`config.mk`:
```
export PLATFORM = ihp-sg13g2
export DESIGN_NAME = mem_arbiter_flat
export DESIGN_NICKNAME = d
export VERILOG_FILES = /design/src/rtl/mem_arbiter_if.sv /design/src/rtl/mem_arbiter.sv /design/src/flat_wrapper.sv
export SDC_FILE = /design/constraint.sdc
export NUM_CORES = 1
export LEC_CHECK = 0
export ABC_CLOCK_PERIOD_IN_PS = 1400
export BUFFER_PORTS_ARGS = -buffer_cell sg13g2_buf_2
export CAP_MARGIN = 20
export CORE_MARGIN = 20
export CORE_UTILIZATION = 25
export CTS_CLUSTER_DIAMETER = 30
export DETAILED_ROUTE_END_ITERATION = 12
export HOLD_SLACK_MARGIN = 0.06
export SLEW_MARGIN = 30
export SYNTH_ARGS = -nofsm -noshare
export SYNTH_HDL_FRONTEND = slang
export SYNTH_SLANG_ARGS = --single-unit
```
`constraint.sdc`:
```
create_clock -name clk -period 1.4 [get_ports clk]
set_input_delay 0.07 -clock clk [delete_from_list [all_inputs] [get_ports clk]]
set_output_delay 0.07 -clock clk [all_outputs]
set_load 0.005 [all_outputs]
```
`src/rtl/mem_arbiter_if.sv`:
```
// rtl/mem_arbiter_if.sv - fetch/data request ports and memory-side bus of the arbiter
// slave is the arbiter's view; master is the requesters-plus-memory view.
interface mem_arbiter_if;
   logic        if_req;
   logic [31:0] if_addr;
   logic        if_ready;
   logic [31:0] if_rdata;
   logic        if_err;

   logic        d_req;
   logic        d_we;
   logic [31:0] d_addr;
   logic [31:0] d_wdata;
   logic        d_ready;
   logic [31:0] d_rdata;
   logic        d_err;

   logic        mem_en;
   logic        mem_we;
   logic [31:0] mem_addr;
   logic [31:0] mem_wdata;
   logic [31:0] mem_rdata;
   logic        mem_ack;

   logic        busy;
   logic        grant_id;

   modport slave (
      input  if_req, if_addr, d_req, d_we, d_addr, d_wdata, mem_rdata, mem_ack,
      output if_ready, if_rdata, if_err, d_ready, d_rdata, d_err,
             mem_en, mem_we, mem_addr, mem_wdata, busy, grant_id
   );

   modport master (
      output if_req, if_addr, d_req, d_we, d_addr, d_wdata, mem_rdata, mem_ack,
      input  if_ready, if_rdata, if_err, d_ready, d_rdata, d_err,
             mem_en, mem_we, mem_addr, mem_wdata, busy, grant_id
   );
endinterface

```
`src/rtl/mem_arbiter.sv`:
```
// rtl/mem_arbiter.sv - two-port (fetch/data) arbiter onto a single memory port
// Data has priority; fetch is forced through after STARVE_MAX consecutive losses.
module mem_arbiter #(
   parameter int STARVE_MAX = 4,
   parameter int TIMEOUT    = 16
) (
   input logic            clk,
   input logic            reset,
   mem_arbiter_if.slave   bus
);

   localparam int SW = $clog2(STARVE_MAX + 1);
   localparam int TW = $clog2(TIMEOUT + 1);
   localparam logic [SW-1:0] STARVE_LIM = SW'(STARVE_MAX);
   localparam logic [TW-1:0] TOUT_LIM   = TW'(TIMEOUT - 1);

   typedef enum logic [1:0] {
      IDLE = 2'd0,
      WAIT = 2'd1,
      RESP = 2'd2
   } state_t;

   state_t state, state_next;

   logic [SW-1:0] starve;
   logic [TW-1:0] tcnt;
   logic          err_flag;
   logic          owner;
   logic          mem_en_q;
   logic          mem_we_q;
   logic [31:0]   mem_addr_q;
   logic [31:0]   mem_wdata_q;
   logic [31:0]   if_rdata_q;
   logic [31:0]   d_rdata_q;

   logic          any_req;
   logic          fetch_wins;
   logic          misaligned;
   logic          grant;
   logic          ack_hit;
   logic          timed_out;
   logic [31:0]   sel_addr;

   always_ff @(posedge clk or negedge reset) begin
      if (!reset) begin
         state <= IDLE;
      end else begin
         state <= state_next;
      end
   end

   always_comb begin
      any_req    = bus.if_req | bus.d_req;
      fetch_wins = bus.if_req & (~bus.d_req | (starve == STARVE_LIM));
      sel_addr   = fetch_wins ? bus.if_addr : bus.d_addr;
      misaligned = |sel_addr[1:0];
      grant      = 1'b0;
      ack_hit    = 1'b0;
      timed_out  = 1'b0;
      state_next = state;
      case (state)
         IDLE: begin
            if (any_req) begin
               grant      = 1'b1;
               state_next = misaligned ? RESP : WAIT;
            end
         end
         WAIT: begin
            if (bus.mem_ack) begin
               ack_hit    = 1'b1;
               state_next = RESP;
            end else if (tcnt == TOUT_LIM) begin
               timed_out  = 1'b1;
               state_next = RESP;
            end
         end
         RESP:    state_next = IDLE;
         default: state_next = IDLE;
      endcase
   end

   always_ff @(posedge clk or negedge reset) begin
      if (!reset) begin
         starve      <= '0;
         tcnt        <= '0;
         err_flag    <= 1'b0;
         owner       <= 1'b0;
         mem_en_q    <= 1'b0;
         mem_we_q    <= 1'b0;
         mem_addr_q  <= '0;
         mem_wdata_q <= '0;
         if_rdata_q  <= '0;
         d_rdata_q   <= '0;
      end else begin
         mem_en_q <= grant & ~misaligned;
         if (grant) begin
            owner       <= ~fetch_wins;
            mem_addr_q  <= {sel_addr[31:2], 2'b00};
            mem_we_q    <= ~fetch_wins & bus.d_we;
            mem_wdata_q <= fetch_wins ? '0 : bus.d_wdata;
            err_flag    <= misaligned;
            tcnt        <= '0;
            // Only a fetch that actually lost counts toward starvation.
            if (fetch_wins) begin
               starve <= '0;
            end else if (bus.if_req && starve != STARVE_LIM) begin
               starve <= starve + 1'b1;
            end
         end
         if (state == WAIT && !ack_hit && !timed_out) begin
            tcnt <= tcnt + 1'b1;
         end
         if (timed_out) begin
            err_flag <= 1'b1;
         end
         // Read data lands as RESP is entered so it is valid alongside ready.
         if (ack_hit && !mem_we_q) begin
            if (owner) begin
               d_rdata_q <= bus.mem_rdata;
            end else begin
               if_rdata_q <= bus.mem_rdata;
            end
         end
      end
   end

   assign bus.if_ready  = (state == RESP) & ~owner;
   assign bus.d_ready   = (state == RESP) & owner;
   assign bus.if_err    = (state == RESP) & ~owner & err_flag;
   assign bus.d_err     = (state == RESP) & owner & err_flag;
   assign bus.if_rdata  = if_rdata_q;
   assign bus.d_rdata   = d_rdata_q;
   assign bus.mem_en    = mem_en_q;
   assign bus.mem_we    = mem_we_q;
   assign bus.mem_addr  = mem_addr_q;
   assign bus.mem_wdata = mem_wdata_q;
   assign bus.busy      = (state != IDLE);
   assign bus.grant_id  = owner;

endmodule

```
`src/flat_wrapper.sv`:
```
// flat-port wrapper written by rule: the top's interface ports become plain ports
module mem_arbiter_flat 
#(
   parameter int STARVE_MAX = 4,
   parameter int TIMEOUT    = 16
)
  (clk, reset, bus_if_req, bus_if_addr, bus_d_req, bus_d_we, bus_d_addr, bus_d_wdata, bus_mem_rdata, bus_mem_ack, bus_if_ready, bus_if_rdata, bus_if_err, bus_d_ready, bus_d_rdata, bus_d_err, bus_mem_en, bus_mem_we, bus_mem_addr, bus_mem_wdata, bus_busy, bus_grant_id);
  mem_arbiter_if bus_i ();
  input logic clk;
  input logic reset;
  input wire logic [$bits(bus_i.if_req)-1:0] bus_if_req;
  input wire logic [$bits(bus_i.if_addr)-1:0] bus_if_addr;
  input wire logic [$bits(bus_i.d_req)-1:0] bus_d_req;
  input wire logic [$bits(bus_i.d_we)-1:0] bus_d_we;
  input wire logic [$bits(bus_i.d_addr)-1:0] bus_d_addr;
  input wire logic [$bits(bus_i.d_wdata)-1:0] bus_d_wdata;
  input wire logic [$bits(bus_i.mem_rdata)-1:0] bus_mem_rdata;
  input wire logic [$bits(bus_i.mem_ack)-1:0] bus_mem_ack;
  output wire logic [$bits(bus_i.if_ready)-1:0] bus_if_ready;
  output wire logic [$bits(bus_i.if_rdata)-1:0] bus_if_rdata;
  output wire logic [$bits(bus_i.if_err)-1:0] bus_if_err;
  output wire logic [$bits(bus_i.d_ready)-1:0] bus_d_ready;
  output wire logic [$bits(bus_i.d_rdata)-1:0] bus_d_rdata;
  output wire logic [$bits(bus_i.d_err)-1:0] bus_d_err;
  output wire logic [$bits(bus_i.mem_en)-1:0] bus_mem_en;
  output wire logic [$bits(bus_i.mem_we)-1:0] bus_mem_we;
  output wire logic [$bits(bus_i.mem_addr)-1:0] bus_mem_addr;
  output wire logic [$bits(bus_i.mem_wdata)-1:0] bus_mem_wdata;
  output wire logic [$bits(bus_i.busy)-1:0] bus_busy;
  output wire logic [$bits(bus_i.grant_id)-1:0] bus_grant_id;
  assign bus_i.if_req = bus_if_req;
  assign bus_i.if_addr = bus_if_addr;
  assign bus_i.d_req = bus_d_req;
  assign bus_i.d_we = bus_d_we;
  assign bus_i.d_addr = bus_d_addr;
  assign bus_i.d_wdata = bus_d_wdata;
  assign bus_i.mem_rdata = bus_mem_rdata;
  assign bus_i.mem_ack = bus_mem_ack;
  assign bus_if_ready = bus_i.if_ready;
  assign bus_if_rdata = bus_i.if_rdata;
  assign bus_if_err = bus_i.if_err;
  assign bus_d_ready = bus_i.d_ready;
  assign bus_d_rdata = bus_i.d_rdata;
  assign bus_d_err = bus_i.d_err;
  assign bus_mem_en = bus_i.mem_en;
  assign bus_mem_we = bus_i.mem_we;
  assign bus_mem_addr = bus_i.mem_addr;
  assign bus_mem_wdata = bus_i.mem_wdata;
  assign bus_busy = bus_i.busy;
  assign bus_grant_id = bus_i.grant_id;
  mem_arbiter #(.STARVE_MAX(STARVE_MAX), .TIMEOUT(TIMEOUT)) u_core (.clk(clk), .reset(reset), .bus(bus_i));
endmodule
```
# After elaboration in Yosys (flattened, before gate mapping)
# Index checks and enable logic that the tools add are counted.
# op_classes
n_addsub,2
eq_ne,7
muxes,20
bitwise_logic,13
n_reduce_logical,17
# ops
op,count
2-to-1 mux 32 bit,2
2-to-1 mux 5 bit,2
2-to-1 mux 1 bit,9
2-to-1 mux 2 bit,4
AND reduction 2 bit,4
nonzero test 2 bit,4
bitwise AND 1 bit,7
2-to-1 mux 3 bit,2
adder 5 x 1 -> 5 bit (second input constant),1
equality test 5 x 4 -> 1 bit (second input constant),1
logical AND 1 bit,4
NOT 1 bit,4
one-hot mux 2 bit (2 select lines),1
adder 3 x 1 -> 3 bit (second input constant),1
equality test 3 bit (second input constant),1
zero test 1 bit,3
inequality test 3 x 2 -> 1 bit (second input constant),1
inequality test 3 bit (second input constant),1
equality test 2 x 1 -> 1 bit (second input constant),1
equality test 2 bit (second input constant),1
zero test 2 bit,1
inequality test 2 x 1 -> 1 bit (second input constant),1
bitwise OR 1 bit,2
OR reduction 2 bit,1
# totals
regBits,140
in_bits,134

# Depth between registers and ports, before layout
# logic_depth
depth_word,8
mapped_depth,8
depth_no_buf,5

# Least setup slack after synthesis
# No wires, ideal clock.
# synth_path
kind,register to register
startpoint,register u_core.state[1]
endpoint,register u_core.if_rdata_q[0] (netlist: u_core.bus.if_rdata[0])
setup_time_ns,0.122
arrival_time_ns,0.919
slack_ns,0.359
path_stages_with_launch,5
period_less_slack_ns,1.041
cell_sequence,dfrbpq_1 nand2b_2 nor4_2 buf_8 mux2_1
# synth_between
elab_chain_len,4
# synth_rtl
element,line,rtl
start: declaration,mem_arbiter.sv:23,"state_t state, state_next;"
start signal: assignment,mem_arbiter.sv:48,state <= state_next;
equality test 2 x 1 -> 1 bit,mem_arbiter.sv:61,case (state)
2-to-1 mux 1 bit,mem_arbiter.sv:61,
logical AND 1 bit,mem_arbiter.sv:117,if (ack_hit && !mem_we_q) begin
AND reduction 2 bit (no source line),-,
end signal: assignment,mem_arbiter.sv:121,if_rdata_q <= bus.mem_rdata;
end: declaration,mem_arbiter.sv:33,logic [31:0] if_rdata_q;
# No other way between the ends.
# A chain may end at the register's enable or synchronous reset.

# Worst setup path after layout
# layout_path
startpoint,register u_core.starve[2]
endpoint,register u_core.mem_addr_q[2] (netlist: u_core.bus.mem_addr[2])
# layout_between
elab_chain_len,4
# layout_rtl
element,line,rtl
start: declaration,mem_arbiter.sv:25,logic [SW-1:0] starve;
start signal: assignment,mem_arbiter.sv:107,starve <= starve + 1'b1;
equality test 3 bit,mem_arbiter.sv:54,fetch_wins = bus.if_req & (~bus.d_req | (starve == STARVE_LIM));
bitwise OR 1 bit,mem_arbiter.sv:54,
bitwise AND 1 bit,mem_arbiter.sv:54,
2-to-1 mux 32 bit,mem_arbiter.sv:55,sel_addr = fetch_wins ? bus.if_addr : bus.d_addr;
end signal: assignment,mem_arbiter.sv:98,"mem_addr_q <= {sel_addr[31:2], 2'b00};"
end: declaration,mem_arbiter.sv:31,logic [31:0] mem_addr_q;
# No other way between the ends.

==> impl_metrics.env <==
export IMPL_result_of_the_run="finished with violations"
export IMPL_failing_checks="max-fanout violations"
export IMPL_clock_power_share=0.277
export IMPL_drt_vias_per_instance=5.38
export IMPL_critPathKind="reg -> reg"
export IMPL_critical_path_endpoint_category="register"
export IMPL_timing_final_crit_period_ns=1.34
export IMPL_clk_pin_slew_ns=0.03
export IMPL_period_share=0.960
export IMPL_detailedRoute_firstIterationViolations=207
export IMPL_worst_skew_pair_later_pin_latency_ns=0.38
export IMPL_timing_critical_path_arrival_ns=1.59
export IMPL_timing_reg2reg_worst_path_depth=6
export IMPL_place_port_buffers=267
export IMPL_clkSinkCount=140
export IMPL_area_delta_synth_final_pct=56.5
export IMPL_die_height_um=250
export IMPL_synth_cell_types=29
export IMPL_r2r_start="u_core.starve[2]"
export IMPL_clk_root_buffer_cell="buf_8"
export IMPL_drive_above_1_share=0.358
export IMPL_power_share_sequential=0.490
export IMPL_timing_slew_headroom=0.902
export IMPL_layout_cells_most_common="buf_2"
export IMPL_postSynthAreaPerCell_um2=24.1
export IMPL_io_pin_count=270
export IMPL_grt_pass1_wl_mm=44.3
export IMPL_tapCellCount=0
export IMPL_max_clock_path_buffers=3
export IMPL_p_int_mw=13.8
export IMPL_firstDrtPassIters=4
export IMPL_die_width_um=250
export IMPL_initial_core_util=0.258
export IMPL_finalHoldWorstSlack_ns=0.176
export IMPL_layoutNonFillerInstCount=964
export IMPL_worstPathRequired_ns=1.64
export IMPL_post_route_drc_count=0
export IMPL_holdPathStages=5
export IMPL_cellPowerDensity_nw_per_um2=1020
export IMPL_filler_cell_count=2479
export IMPL_synth_cell_area_um2=11100
export IMPL_worstHoldPathType="in -> reg"
export IMPL_rsz0062_at_grt="no"
export IMPL_drv_max_cap_violation_count=0
export IMPL_place_inst=773
export IMPL_hold_end="u_core.state[1]"
export IMPL_antenna_cells_inserted=0
export IMPL_initial_antenna_violation_count=0
export IMPL_antenna_left=0
export IMPL_gpl_final_weighted_congestion=0.558
export IMPL_synth_warnings=1
export IMPL_reg2reg_setup_slack_ns=0.06
export IMPL_worstReg2RegEnd="u_core.bus.mem_addr[2]"
export IMPL_comb_power_share=0.233
export IMPL_final_max_slew_violation_count=0
export IMPL_wirelength_mm=30.9
export IMPL_dpl_hpwl_mm=21.8
export IMPL_synth_sequential_area_ratio=0.620
export IMPL_grt_pass1_vias=5600
export IMPL_cts_buffers_inserted=49
export IMPL_final_design_area_no_fill_um2=17300
export IMPL_coreArea_um2=42800
export IMPL_track_usage=0.0640
export IMPL_via_count=5185
export IMPL_static_leakage_power_nw=1770
export IMPL_wl_per_cell_um=32.1
export IMPL_layout_cells_most_common_list="buf_2 (277), dfrbpq_1 (137), dlygate4sd3_1 (130)"
export IMPL_ys_ff_latch=140
export IMPL_fanout_violations=1
export IMPL_ir_drop_uv=6960
export IMPL_total_congestion_overflow=0
export IMPL_start_kind="register"
export IMPL_netlist_top_cell_by_area="dfrbpq_1"
export IMPL_netlist_instances=460
export IMPL_synth_top_cell_area_share=0.620
export IMPL_timing_hold_worst_start="bus_if_addr[0]"
export IMPL_final_core_util=0.404
export IMPL_floorplan_die_area_um2=62700
export IMPL_place_area_um2=13600
export IMPL_power_switching_mw=3.84
export IMPL_timing_clock_skew_ns=0.0169
export IMPL_setup_tns_final_ns=0
export IMPL_nNetsFinal=1088
export IMPL_final_critical_path_setup_slack_ns=0.0560
export IMPL_fmax_ghz=0.744
export IMPL_pre_cts_slack_ns=0.0986
export IMPL_clock_tree_htree_level_count=5
export IMPL_routed_metal4_length_um=556
export IMPL_pin_count_of_the_biggest_net_entering_global_routing=17
export IMPL_std_cell_rows=54
export IMPL_cts_tree="built"
export IMPL_share_of_total_power_consumed_by_net_switching=0.217
export IMPL_final_hold_violation_count=0
export IMPL_postCtsSetupBuffers=0
export IMPL_crit_fanout=6
export IMPL_tot_pwr_mw=17.7
export IMPL_synth_top_cells_by_area="dfrbpq_1 (62%), mux2_1 (20%), buf_8 (3.6%)"
export IMPL_setup_violations=0
export IMPL_wl_metal3_mm=13.3
export IMPL_timing_worst_slew_pin_value_ns=0.246
export IMPL_route_layer_metal2_wl_mm=17.0
-- kinds of logic (layout without fill, tap and decap cells) --
family                    after synthesis  in the layout  share of synthesized area
DFF                                   140            140                      0.620
muxes                                 127            127                      0.209
and+or+nand+nor                        75             75                     0.0623
buffers and inverters                  67            570                     0.0659
AOI/OAI and AO/OA                      48             48                     0.0402
xor gates and xnor gates                2              2                    0.00262
other                                   1              2                   0.000656
-- sequential cells by signal, summed over array words and instances (netlist names) --
register	flops
u_core.bus.d_rdata	32
u_core.bus.if_rdata	32
u_core.bus.mem_wdata	32
u_core.bus.mem_addr	30
u_core.tcnt	5
u_core.starve	3
u_core.state	2
u_core.bus.grant_id	1
u_core.bus.mem_en	1
u_core.bus.mem_we	1
u_core.err_flag	1
-- power groups by stage --
stage / Clock (mW) / Sequential, mW / Combinational [mW]
finish: 4.90 / 8.66 / 4.13
floorplan: 0 / 8.57 / 1.83
global route: 5.18 / 8.82 / 4.48
global placement: 0 / 8.64 / 3.80
CTS: 4.98 / 8.64 / 4.12
detailed placement: 0 / 8.67 / 3.82
-- what timing repair did --
item	4_1_cts	5_1_grt
endpoints found under the hold margin	137	0
setup endpoints to repair	0	7
gates resized for setup	0	7
hold buffers	130	0
-- cell type report --
| class | count | area [um^2] | share of cell area |
|---|---|---|---|
| inverters | 38 | 207 | 0.0119 |
| clock buffers | 49 | 1500 | 0.0869 |
| tie cells | 2 | 14.5 | 0.000838 |
| flip-flops and latches | 140 | 6860 | 0.396 |
| multi-input cells | 252 | 3480 | 0.201 |
| repair buffers | 471 | 5190 | 0.299 |
| clock inverters | 12 | 65.3 | 0.00377 |
-- synthesized netlist by cell type, drive strengths merged --
master and count:
and2 5, and4 1, mux2 127, buf 29, nor2b 6, nand4 2, nand2 6, tielo 1
nor2 8, inv 38, xor2 1, nor3 2, nand3 35, or2 6, a21oi 3, dfrbpq 140
o21ai 41, nand2b 3, nor4 1, xnor2 1, a22oi 3, a21o 1
-- worst max path at each step --
stage,start,endpoint,cells past startpoint
5_1_grt,u_core.starve[2],u_core.bus.mem_addr[2],6
3_3_place_gp,u_core.starve[1],u_core.bus.mem_wdata[18],7
2_1_floorplan,u_core.state[1],u_core.bus.if_rdata[0],4
6_report,u_core.starve[2],u_core.bus.mem_addr[2],6
3_5_place_dp,u_core.starve[1],u_core.bus.mem_wdata[14],7
4_1_cts,u_core.starve[1],u_core.bus.mem_addr[10],6
-- routing by layer --
metal   global-route usage  vias to the layer above  share of wire
Metal1                   -                     2703              -
Metal2               0.166                     2411           0.55
Metal3              0.0969                       71           0.43
Metal4             0.00105                        0          0.018
Metal5                   0                        -              0
-- worst max-delay path, cell delays in order (launching register included) --
cell and delay, ns:
dfrbpq_2 0.19, nor2b_2 0.09, a22oi_1 0.13, buf_4 0.17, mux2_1 0.17, dlygate4sd3_1 0.38, mux2_1 0.11
Note: power is estimated with default switching activity, not from simulation.
